**src/rtl/bch_31_decoder.sv**
```systemverilog
// BCH(31,21) t=2 decoder over GF(2^5), p(x)=x^5+x^2+1.
// Computes the syndromes, builds a division-free locator, runs a serial Chien search, then presents a registered result.
module bch_31_decoder (
  input  logic        clk,
  input  logic        rst_n,
  input  logic        in_valid,
  output logic        in_ready,
  input  logic [30:0] codeword,
  output logic        out_valid,
  input  logic        out_ready,
  output logic [20:0] msg,
  output logic [1:0]  err_count,
  output logic        uncorrectable
);

  typedef enum logic [2:0] {IDLE, SYND, KEY, CHIEN, DONE} state_t;
  typedef enum logic [1:0] {CLS_NONE, CLS_ONE, CLS_TWO, CLS_FAIL} cls_t;

  localparam logic [4:0] ALPHA      = 5'h02;
  localparam logic [4:0] ALPHA3     = 5'h08;
  localparam logic [4:0] ALPHA_INV  = 5'h12;
  localparam logic [4:0] ALPHA_INV2 = 5'h09;

  function automatic logic [4:0] gf_mul(input logic [4:0] a, input logic [4:0] b);
    logic [4:0] acc;
    logic [4:0] x;
    acc = '0;
    x   = a;
    for (int unsigned i = 0; i < 5; i++) begin
      if (b[i]) acc = acc ^ x;
      x = {x[3:0], 1'b0} ^ (x[4] ? 5'h05 : 5'h00);
    end
    return acc;
  endfunction

  // step = alpha for S1, alpha^3 for S3
  function automatic logic [4:0] syndrome(input logic [30:0] w, input logic [4:0] step);
    logic [4:0] acc;
    logic [4:0] pw;
    acc = '0;
    pw  = 5'h01;
    for (int unsigned i = 0; i < 31; i++) begin
      if (w[i]) acc = acc ^ pw;
      pw = gf_mul(pw, step);
    end
    return acc;
  endfunction

  state_t      state_q, state_d;
  cls_t        cls_q, cls_d;
  logic [30:0] word_q, word_d;
  logic [30:0] flip_q, flip_d;
  logic [4:0]  s1_q, s1_d;
  logic [4:0]  s3_q, s3_d;
  logic [4:0]  r1_q, r1_d;
  logic [4:0]  r2_q, r2_d;
  logic [4:0]  pos_q, pos_d;
  logic [1:0]  roots_q, roots_d;
  logic [20:0] msg_q, msg_d;
  logic [1:0]  err_q, err_d;
  logic        unc_q, unc_d;

  logic [4:0]  s1_sq, s1_cube, lam2;
  logic [1:0]  exp_roots;
  logic        is_root;

  assign in_ready      = (state_q == IDLE);
  assign out_valid     = (state_q == DONE);
  assign msg           = msg_q;
  assign err_count     = err_q;
  assign uncorrectable = unc_q;

  always_comb begin
    state_d = state_q;
    cls_d   = cls_q;
    word_d  = word_q;
    flip_d  = flip_q;
    s1_d    = s1_q;
    s3_d    = s3_q;
    r1_d    = r1_q;
    r2_d    = r2_q;
    pos_d   = pos_q;
    roots_d = roots_q;
    msg_d   = msg_q;
    err_d   = err_q;
    unc_d   = unc_q;

    s1_sq     = gf_mul(s1_q, s1_q);
    s1_cube   = gf_mul(s1_sq, s1_q);
    lam2      = s3_q ^ s1_cube;
    // lambda0 is S1 itself, so s1_q doubles as the constant Chien term
    is_root   = ((s1_q ^ r1_q ^ r2_q) == 5'h00);
    exp_roots = (cls_q == CLS_TWO) ? 2'd2 : ((cls_q == CLS_ONE) ? 2'd1 : 2'd0);

    unique case (state_q)
      IDLE: begin
        if (in_valid) begin
          word_d  = codeword;
          flip_d  = '0;
          state_d = SYND;
        end
      end
      SYND: begin
        s1_d    = syndrome(word_q, ALPHA);
        s3_d    = syndrome(word_q, ALPHA3);
        state_d = KEY;
      end
      KEY: begin
        if (s1_q == 5'h00) cls_d = (s3_q == 5'h00) ? CLS_NONE : CLS_FAIL;
        else if (lam2 == 5'h00) cls_d = CLS_ONE;
        else cls_d = CLS_TWO;
        r1_d    = s1_sq;
        r2_d    = lam2;
        pos_d   = '0;
        roots_d = '0;
        state_d = CHIEN;
      end
      CHIEN: begin
        // Positions 0..30 are searched; pos 31 is the extra cycle that commits the result.
        if (pos_q == 5'd31) begin
          if (cls_q == CLS_FAIL || roots_q != exp_roots) begin
            unc_d = 1'b1;
            err_d = 2'd3;
            msg_d = word_q[30:10];
          end else begin
            unc_d = 1'b0;
            err_d = roots_q;
            msg_d = word_q[30:10] ^ flip_q[30:10];
          end
          state_d = DONE;
        end else begin
          if (is_root && (cls_q == CLS_ONE || cls_q == CLS_TWO)) begin
            flip_d  = flip_q | (31'd1 << pos_q);
            roots_d = (roots_q == 2'd3) ? 2'd3 : roots_q + 2'd1;
          end
          r1_d  = gf_mul(r1_q, ALPHA_INV);
          r2_d  = gf_mul(r2_q, ALPHA_INV2);
          pos_d = pos_q + 5'd1;
        end
      end
      DONE: begin
        if (out_ready) state_d = IDLE;
      end
      default: state_d = IDLE;
    endcase
  end

  always_ff @(posedge clk or negedge rst_n) begin
    if (!rst_n) begin
      state_q <= IDLE;
      cls_q   <= CLS_NONE;
      word_q  <= '0;
      flip_q  <= '0;
      s1_q    <= '0;
      s3_q    <= '0;
      r1_q    <= '0;
      r2_q    <= '0;
      pos_q   <= '0;
      roots_q <= '0;
      msg_q   <= '0;
      err_q   <= '0;
      unc_q   <= 1'b0;
    end else begin
      state_q <= state_d;
      cls_q   <= cls_d;
      word_q  <= word_d;
      flip_q  <= flip_d;
      s1_q    <= s1_d;
      s3_q    <= s3_d;
      r1_q    <= r1_d;
      r2_q    <= r2_d;
      pos_q   <= pos_d;
      roots_q <= roots_d;
      msg_q   <= msg_d;
      err_q   <= err_d;
      unc_q   <= unc_d;
    end
  end

endmodule

```
**config.mk**
```make
export PLATFORM = asap7
export DESIGN_NAME = bch_31_decoder
export DESIGN_NICKNAME = d
export VERILOG_FILES = /design/src/rtl/bch_31_decoder.sv
export SDC_FILE = /design/constraint.sdc
export NUM_CORES = 1
export LEC_CHECK = 0
export BUFFER_PORTS_ARGS = -buffer_cell BUFx2_ASAP7_75t_R
export CAP_MARGIN = 0
export CORE_ASPECT_RATIO = 1.2
export CORE_UTILIZATION = 60
export CORNER = TC
export DETAILED_ROUTE_END_ITERATION = 6
export GPL_ROUTABILITY_DRIVEN = 0
export MAX_ROUTING_LAYER = M5
export PLACE_DENSITY = 0.89
export SLEW_MARGIN = 20
export SYNTH_ARGS = -nofsm -noshare
export SYNTH_HDL_FRONTEND = slang
export SYNTH_SLANG_ARGS = --single-unit
```
**constraint.sdc**
```tcl
# times in ps, capacitances in fF
create_clock -name clk -period 800 [get_ports clk]
set_input_delay 240 -clock clk [delete_from_list [all_inputs] [get_ports clk]]
set_output_delay 240 -clock clk [all_outputs]
set_load 1 [all_outputs]
```
Word level (Yosys, flattened, before mapping)
Index checks and enable logic that the tools add are counted.
- register bits: 118
- input bits: 35
- output and inout port bits: 26
- logic and storage cells: 308
- add/subtract/negate cells: 2
- equality and inequality tests: 15
- shift operators: 1
- mux-type cells: 171
- bitwise operators: 90
- reductions and logical operators: 16
- operators by type and width (operator ; count):
    $mux 5 ; 104
    $mux 31 ; 3
    $mux 3 ; 26
    $xor 5x3->5 ; 15
    $xor 5x5->5 ; 13
    $mux 4 ; 16
    $pmux 31 s2 ; 1
    $not 3->3 ; 20
    $not 2->2 ; 20
    $not 4->4 ; 10
    $or 31x31->31 ; 1
    $shl 1x5->31 const A ; 1
    $pmux 5 s2 ; 3
    $mux 2 ; 12
    $mux 21 ; 1
    $xor 21x21->21 ; 1
    $logic_not 5->1 ; 4
    $pmux 3 s5 ; 1
    $not 5->5 ; 2
    $ne 2x2->1 const B ; 4
    $not 1->1 ; 8
    $eq 2x2->1 const B ; 3
    $eq 3x2->1 const B ; 2
    $reduce_and 2->1 ; 3
    16 further kinds ; 21

Depth between registers and ports, before layout
Gate-level depths: netlist of the first run.
- depth in word-level cells: 91
- mapped depth: 9
- gate-level depth less buffers: 7

Least setup slack after synthesis of the first run
OpenSTA, ideal clock, no wires.
- path kind: input to register
- start: input in_valid
- end: register flip_q[25]
- library setup time: 27.1 ps
- data arrival time: 381.5 ps
- data required time: 772.9 ps
- slack: 391.4 ps
- stages: 5
- buffers on the path: 2
- cells stage by stage: AND2x2 > BUFx2 > BUFx2 > OR4x1 > OAI22x1
- word-level cells in the longest chain between the ends: 2
- ends and longest elaborated chain (what ; line ; source):
    from (decl) ; 6 ; input logic in_valid,
    $ne 2x2->1 (no line) ; -- ;
    $reduce_and 4->1 (no line) ; -- ;
    to (signal assigned) ; 167 ; flip_q <= flip_d;
    to (decl) ; 52 ; logic [30:0] flip_q, flip_d;
Every way passes these cells.
A chain may end at the register's enable or synchronous reset.

Final worst setup path of the first run
- start: register state_q[2]
- end: output out_valid
- word-level cells in the longest chain between the ends: 1
- ends and longest elaborated chain (what ; line ; source):
    from (decl) ; 49 ; state_t state_q, state_d;
    from (signal assigned) ; 164 ; state_q <= state_d;
    $eq 3x3->1 ; 68 ; assign out_valid = (state_q == DONE);
    to (decl) ; 9 ; output logic out_valid,
Every way passes these cells.

==> flow_metrics.tcl, run 1 <==
set metrics [dict create \
    status "finished clean" \
    synth_compound_area_share_pct 16.9 \
    clock_path_buffers 2 \
    diodes 0 \
    post_cts.repair.setup_buffers 0 \
    wl_per_cell_um 1.98 \
    drc 0 \
    pwr_density_cell_nw_per_um2 13300 \
    grt_overflow 0 \
    cts_resized 0 \
    utilization_pct 67.8 \
    whs_endpoint "flip_q[29]" \
    design_area_um2 107 \
    cts_tree "done" \
    final-seq-area_um2 40.9 \
    ys_seq_area_share_pct 42.5 \
    num_rows 51 \
    synth_comb_area_leader "XOR/XNOR gates" \
    slew_violations 0 \
    dieWidth_um 13.6 \
    clock_skew_ps 5.50 \
    clkSinkCount 108 \
    numPortBuffers 60 \
    numCtsBuffers 9 \
    synth_xor_area_share_pct 22.5 \
    start_kind "flip-flop" \
    dp_hpwl_um 1320 \
    synth_seq_cells 108 \
    clock_latency_ps 68 \
    synthesis.area_um2 96.3 \
    die_h_um 15.9 \
    path_clk_slew_ps 31 \
    ff2ff_setup_slack_ps 357 \
    syn_to_final_growth_pct 11.6 \
    grt_pass1_wl_um 2750 \
    vdd_drop_max_mv 5.15 \
    placed_cell_area_um2 106 \
    setup_violations 0 \
    setup_tns_ps 0 \
    drt_wl_total_um 1740 \
    root_buffer "BUFx4" \
    critPathKind "flip-flop to output pin" \
    grtUsageTotal_pct 13.2 \
    rsz0062_at_grt "false" \
    critPathSlowestCell "DFFASRHQNx1" \
    p_leak_nw 69.0 \
    dieArea_um2 215 \
    firstDrtPassIters 4 \
    hold_class "flip-flop to flip-flop" \
    viasPerCell 6.81 \
    tightest_slew_ps 244 \
    coreArea_um2 158 \
    multi_input_area_um2 50.2 \
    n_fill_cell 764 \
    cp_cell_sequence "INVx1 > AND3x1 > BUFx2" \
    hold_buffers 0 \
    grt_pass1_vias 5515 \
    grt_max_degree 91 \
    end_kind "output pin" \
    postSynthCellCount 625 \
    fmax_ghz 2.04 \
    crit_required_ps 560 \
    ant_nets 0 \
    r2r_start "s1_q[2]" \
    first_iter_violations 192 \
    finalHoldViolations 0 \
    critPathArrivalTime_ps 251 \
    yosys_warnings 1 \
    min_path_cells 1 \
    cp_top_family "flip-flops" \
    fin_nets 803 \
    crit_buf_inv 2 \
    relSlewSlack_pct 23.8 \
    placedCellCount 859 \
    synth_fa_ha_area_share_pct 0.545 \
    synth-simple-area-share_pct 12.1 \
    cts_max_level 3 \
    crit_fanout 8 \
    start_util_pct 60.8 \
    worst_path_largest_cell_delay_ps 90 \
    mostFrequentLayoutCells "DFFASRHQNx1 (108), TIEHIx1 (108), AO21x1 (96)" \
    rr_endpoint "flip_q[17]" \
    layout_min_cycle_time_ps 491 \
    maxCapViolCount 0 \
    min_from "flip_q[29]" \
    synth_cell_types 29 \
    drive_gt1_share_pct 35.6 \
    period_share_pct 61.4 \
    io_pins 61 \
    instances_no_fill 875 \
    vias 5956 \
    worstRegToRegCells 7 \
    avgSynthCellArea_um2 0.154 \
]
[cells in the mapped netlist]
cell	count	area, µm²
AND3x1	7	0.612
TIEHIx1	1	0.0437
XNOR2x1	2	0.350
BUFx2	31	2.26
AO21x1	96	8.40
OAI21x1	4	0.467
NAND2x1	20	1.75
XOR2x2	38	6.09
DFFASRHQNx1	108	40.9
AND2x2	30	2.62
AND5x1	2	0.233
AO32x1	1	0.117
AO221x1	3	0.437
AOI22x1	2	0.292
XNOR2x2	95	15.2
MAJx2	4	0.525
OA21x2	19	1.94
OR3x1	20	1.75
OR5x1	1	0.117
OR4x1	8	0.816
OR2x2	2	0.175
NOR2x1	36	3.15
INVx1	50	2.19
AOI21x1	6	0.700
AND4x1	4	0.408
OA211x2	9	1.05
BUFx6f	3	0.437
BUFx3	3	0.262
OAI22x1	20	2.92
[area by class of cell]
class                   count  share of cell area, %
well taps                 102                   2.77
repair buffers             62                   4.30
tie cells                 108                   4.40
clock buffers              12                   1.15
multi-input cells         429                   46.7
inverters                  50                   2.04
flip-flops and latches    108                   38.1
clock inverters             4                  0.556
[power breakdown]
| group | leakage [nW] | internal [mW] | switching (mW) |
|---|---|---|---|
| Clock | 1.92 | 0.0301 | 0.0535 |
| Combinational | 48.9 | 0.661 | 0.333 |
| Sequential | 18.1 | 0.249 | 0.106 |
[worst max path at each step]
stage / from / to / slack, ps / depth (start not counted)
2_1_floorplan: in_valid / flip_q[25] / 391 / 5
3_3_place_gp: in_valid / flip_q[28] / 343 / 5
3_5_place_dp: in_valid / flip_q[27] / 339 / 5
4_1_cts: state_q[2] / out_valid / 308 / 3
5_1_grt: state_q[2] / out_valid / 300 / 3
6_report: state_q[2] / out_valid / 309 / 3
[per-layer routing]
metal | wire length [µm] | GRT usage, %
M2 | 597 | 23.2
M3 | 932 | 21.6
M4 | 160 | 1.75
M5 | 45 | 2.80
M6 | 0 | -
M7 | 0 | -
[flip-flops by register name, summed over array words and instances (netlist names)]
name           flops
msg               21
state_q            3
pos_q              5
roots_q            2
err_count          2
r1_q               5
flip_q            21
uncorrectable      1
s1_q               5
word_q            31
s3_q               5
r2_q               5
cls_q              2
[kinds of logic after synthesis]
group,count (synthesis)
DFF,108
AOI/OAI and AO/OA,160
other,1
xor gates and xnor gates,135
adders and majority gates,4
buffers and inverters,87
and+or+nand+nor,130
[metrics by stage]
step	hold WS [ps]	power (mW)	setup slack, ps
after floorplan	55.0	1.26	391
after global placement	57.2	1.33	343
after detailed placement	57.6	1.35	339
after CTS	56.3	1.43	308
after global routing	57.0	1.47	300
final	56.1	1.43	309
Power figures use the tool's default switching activity.
==> inputs of run 2 (changes only) <==
--- a/config.mk
+++ b/config.mk
@@ -8,12 +8,12 @@
 export BUFFER_PORTS_ARGS = -buffer_cell BUFx2_ASAP7_75t_R
 export CAP_MARGIN = 0
 export CORE_ASPECT_RATIO = 1.2
-export CORE_UTILIZATION = 60
+export CORE_UTILIZATION = 55
 export CORNER = TC
 export DETAILED_ROUTE_END_ITERATION = 6
 export GPL_ROUTABILITY_DRIVEN = 0
 export MAX_ROUTING_LAYER = M5
-export PLACE_DENSITY = 0.89
+export PLACE_DENSITY = 0.86
 export SLEW_MARGIN = 20
 export SYNTH_ARGS = -nofsm -noshare
 export SYNTH_HDL_FRONTEND = slang
==> constraint.sdc (replaced) <==
# times in ps, capacitances in fF
create_clock -name clk -period 420 [get_ports clk]
set_input_delay 126 -clock clk [delete_from_list [all_inputs] [get_ports clk]]
set_output_delay 126 -clock clk [all_outputs]
set_load 1 [all_outputs]
==> flow_metrics.tcl, run 2 (same netlist as run 1, synthesis figures left out) <==
set metrics [dict create \
    setup_violations 0 \
    firstDrtPassIters 4 \
    grt_max_degree 62 \
    largest_reg_flops 31 \
    cts_tree "done" \
    final-seq-area_um2 40.9 \
    dieArea_um2 232 \
    worst_path_largest_cell_delay_ps 75 \
    finalHoldViolations 0 \
    path_clk_slew_ps 32 \
    io_pins 61 \
    syn_to_final_growth_pct 13.0 \
    crit_buf_inv 0 \
    vias 5864 \
    diodes 0 \
    end_kind "flip-flop" \
    dr_wl_m3_um 875 \
    cp_cell_sequence "XOR2x2 > XNOR2x2 > OR4x1 > OR3x1 > OR3x1 > OR3x1 > OAI22x1" \
    die_h_um 16.5 \
    vdd_drop_max_mv 9.68 \
    multi_input_area_um2 50.2 \
    cts_resized 0 \
    clock_path_buffers 2 \
    setup_tns_ps 0 \
    post_cts.repair.setup_buffers 0 \
    numPortBuffers 60 \
    clock_skew_ps 5.68 \
    m4WireLength_um 156 \
    fmax_ghz 2.60 \
    holdWs_ps 56.2 \
    tightest_slew_ps 170 \
    rsz0062_at_grt "false" \
    hold_buffers 0 \
    start_util_pct 55.9 \
    maxCapViolCount 0 \
    numCtsBuffers 9 \
    relSlewSlack_pct 46.9 \
    clock_latency_ps 69 \
    drt_wl_total_um 1680 \
    regMostFlops "word_q" \
    grtUsageTotal_pct 12.0 \
    first_iter_violations 205 \
    wl_per_cell_um 1.88 \
    num_rows 53 \
    clkSinkCount 108 \
    critPathSlowestCell "DFFASRHQNx1" \
    wirelength_m2_um 588 \
    start_kind "flip-flop" \
    crit_fanout 8 \
    grt_pass1_vias 5440 \
    n_fill_cell 819 \
    root_buffer "BUFx4" \
    status "finished clean" \
    ant_nets 0 \
    coreArea_um2 172 \
    layout_min_cycle_time_ps 384 \
    dp_hpwl_um 1310 \
    crit_top_cell "OR3x1" \
    drive_gt1_share_pct 36.6 \
    pwr_density_cell_nw_per_um2 25200 \
    placed_cell_area_um2 107 \
    drc 0 \
    cp_top_family "simple AND/OR/NAND/NOR gates" \
    viasPerCell 6.58 \
    grt_pass1_wl_um 2700 \
    hold_class "flip-flop to flip-flop" \
    dieWidth_um 14.1 \
    mostFrequentLayoutCells "DFFASRHQNx1 (108), TIEHIx1 (108), AO21x1 (96)" \
    cts_max_level 3 \
    critPathKind "flip-flop to flip-flop" \
    p_leak_nw 71.7 \
    critPathArrivalTime_ps 433 \
    slew_violations 0 \
    period_share_pct 91.4 \
    fin_nets 815 \
    crit_required_ps 469 \
    design_area_um2 109 \
    grt_overflow 0 \
]
[run 2: path summary, 6_finish.rpt]
path                       startpoint    endpoint  slack, ps  cells after the start
hold reg to reg            flip_q[24]  flip_q[24]         56                      1
setup / recovery              r1_q[0]  flip_q[19]         36                      7
min in group asynchronous       rst_n     msg[14]         67                      1
setup reg to reg              r1_q[0]  flip_q[19]         36                      7
hold / removal             flip_q[24]  flip_q[24]         56                      1
max in group asynchronous       rst_n   word_q[0]        253                      2
[run 2: per-stage QoR]
step	utilization [%]	instances	worst slack [ps]	total power [mW]
after floorplan	-	732	73.2	2.40
after global placement	62.2	875	49.3	2.56
after detailed placement	62.2	875	43.7	2.59
after CTS	63.2	891	38.5	2.74
after global routing	63.2	891	31.0	2.83
final	63.2	891	36.0	2.74
[run 2: final cells by class]
type	instances	share of cell area, %
Inverter	50	2.01
Timing Repair Buffer	74	5.53
Multi-Input combinational cell	429	46.1
Clock buffer	11	1.07
Tap cell	106	2.84
Clock inverter	5	0.496
Tie cell	108	4.34
Sequential cell	108	37.6
[run 2: where the power goes]
| group | switching, mW | internal [mW] |
|---|---|---|
| combinational | 0.657 | 1.27 |
| clock | 0.106 | 0.0570 |
| sequential | 0.172 | 0.474 |
[run 2: layer usage]
layer | up-vias | global-route usage (%) | part of all wire [%]
M7 | - | - | 0
M6 | 0 | - | 0
M5 | 0 | 2.88 | 3.3
M4 | 42 | 1.98 | 9.3
M3 | 327 | 19.5 | 52
M2 | 3242 | 20.5 | 35
M1 | 2253 | - | -
==> inputs of run 3 (changes only) <==
--- a/config.mk
+++ b/config.mk
@@ -5,7 +5,7 @@
 export SDC_FILE = /design/constraint.sdc
 export NUM_CORES = 1
 export LEC_CHECK = 0
-export BUFFER_PORTS_ARGS = -buffer_cell BUFx2_ASAP7_75t_R
+export BUFFER_PORTS_ARGS = -buffer_cell BUFx4_ASAP7_75t_R
 export CAP_MARGIN = 0
 export CORE_ASPECT_RATIO = 1.2
 export CORE_UTILIZATION = 55
@@ -14,6 +14,7 @@
 export GPL_ROUTABILITY_DRIVEN = 0
 export MAX_ROUTING_LAYER = M5
 export PLACE_DENSITY = 0.86
+export SETUP_SLACK_MARGIN = 5.0
 export SLEW_MARGIN = 20
 export SYNTH_ARGS = -nofsm -noshare
 export SYNTH_HDL_FRONTEND = slang
==> flow_metrics.tcl, run 3 (same netlist as run 1, synthesis figures left out) <==
set metrics [dict create \
    status "finished clean" \
    clock_latency_ps 68 \
    mostFrequentLayoutCells "DFFASRHQNx1 (108), TIEHIx1 (108), AO21x1 (96)" \
    diodes 0 \
    relSlewSlack_pct 46.0 \
    ff2ff_setup_slack_ps 37 \
    grt_pass1_wl_um 2800 \
    setup_violations 0 \
    cts_tree "done" \
    numCtsBuffers 9 \
    setup_tns_ps 0 \
    period_share_pct 91.2 \
    largest_reg_flops 31 \
    hold_buffers 0 \
    hold_class "flip-flop to flip-flop" \
    crit_required_ps 467 \
    min_from "flip_q[23]" \
    drive_gt1_share_pct 36.3 \
    crit_fanout 8 \
    critPathArrivalTime_ps 430 \
    dieWidth_um 14.1 \
    start_kind "flip-flop" \
    min_path_cells 1 \
    first_iter_violations 168 \
    num_rows 53 \
    start_util_pct 55.9 \
    worstRegToRegCells 7 \
    dp_hpwl_um 1350 \
    grtUsageTotal_pct 12.5 \
    pwr_density_cell_nw_per_um2 25000 \
    crit_buf_inv 0 \
    wl_per_cell_um 1.99 \
    crit_top_cell "OR3x1" \
    end_kind "flip-flop" \
    path_clk_slew_ps 29 \
    fmax_ghz 2.61 \
    viasPerCell 6.77 \
    dieArea_um2 232 \
    vias 6009 \
    numPortBuffers 60 \
    post_cts.repair.setup_buffers 0 \
    regMostFlops "word_q" \
    tightest_slew_ps 173 \
    drt_wl_total_um 1770 \
    maxCapViolCount 0 \
    clock_path_buffers 2 \
    cp_cell_sequence "XOR2x2 > XNOR2x2 > OR4x1 > OR3x1 > OR3x1 > OR3x1 > OAI22x1" \
    root_buffer "BUFx4" \
    whs_endpoint "flip_q[23]" \
    totalPowerFinal_mw 2.75 \
    clkSinkCount 108 \
    r2r_start "r1_q[0]" \
    cp_top_family "simple AND/OR/NAND/NOR gates" \
    io_pins 61 \
    slew_violations 0 \
    die_h_um 16.5 \
    fin_nets 813 \
    clock_skew_ps 5.45 \
    drc 0 \
    grt_overflow 0 \
    utilization_pct 63.9 \
    cts_resized 0 \
    cts_max_level 3 \
    rsz0062_at_grt "false" \
    finalHoldViolations 0 \
    critPathSlowestCell "DFFASRHQNx1" \
    ant_nets 0 \
    layout_min_cycle_time_ps 383 \
    p_leak_nw 74.6 \
    critPathKind "flip-flop to flip-flop" \
    vdd_drop_max_mv 9.92 \
    grt_max_degree 76 \
    grt_pass1_vias 5661 \
    worst_path_largest_cell_delay_ps 74 \
    syn_to_final_growth_pct 14.4 \
    firstDrtPassIters 3 \
    coreArea_um2 172 \
    rr_endpoint "flip_q[20]" \
]
==> run 3: cell type report <==
cell class              count  area (µm²)
clock buffers              12        1.47
clock inverters             3       0.233
fillers                   806        62.2
inverters                  50        2.19
multi-input cells         429        50.2
flip-flops and latches    108        40.9
well taps                 106        3.09
tie cells                 108        4.72
repair buffers             72        7.35
==> run 3: worst max-delay path by stage <==
stage | from | end | cells after the start
2_1_floorplan | s1_q[2] | flip_q[21] | 8
3_3_place_gp | r1_q[0] | flip_q[21] | 7
3_5_place_dp | r1_q[0] | flip_q[16] | 7
4_1_cts | state_q[2] | out_valid | 3
5_1_grt | state_q[2] | out_valid | 3
6_report | r1_q[0] | flip_q[20] | 7
==> run 3: where the power goes <==
part / total [mW] / internal (mW) / switching [mW]
Combinational: 1.94 / 1.29 / 0.656
Clock: 0.165 / 0.0678 / 0.0973
Sequential: 0.648 / 0.475 / 0.173
Total: 2.75 / 1.83 / 0.926
==> run 3: metal layers <==
layer / vias to the layer above / global-route usage (%) / wire (µm)
M6: 0 / - / 0
M1: 2246 / - / -
M7: - / - / 0
M2: 3336 / 21.4 / 605
M5: 0 / 2.83 / 53
M3: 390 / 20.9 / 938
M4: 37 / 1.62 / 171
==> run 3: through the flow <==
step | instances | setup slack, ps | cell area (µm²) | hold slack, ps
final | 888 | 36.9 | 110 | 56.6
after detailed placement | 873 | 44.9 | 108 | 57.0
after CTS | 888 | 38.3 | 110 | 55.8
after floorplan | 732 | 73.2 | 101 | 55.0
after global routing | 888 | 27.2 | 110 | 56.6
after global placement | 873 | 49.8 | 108 | 57.3
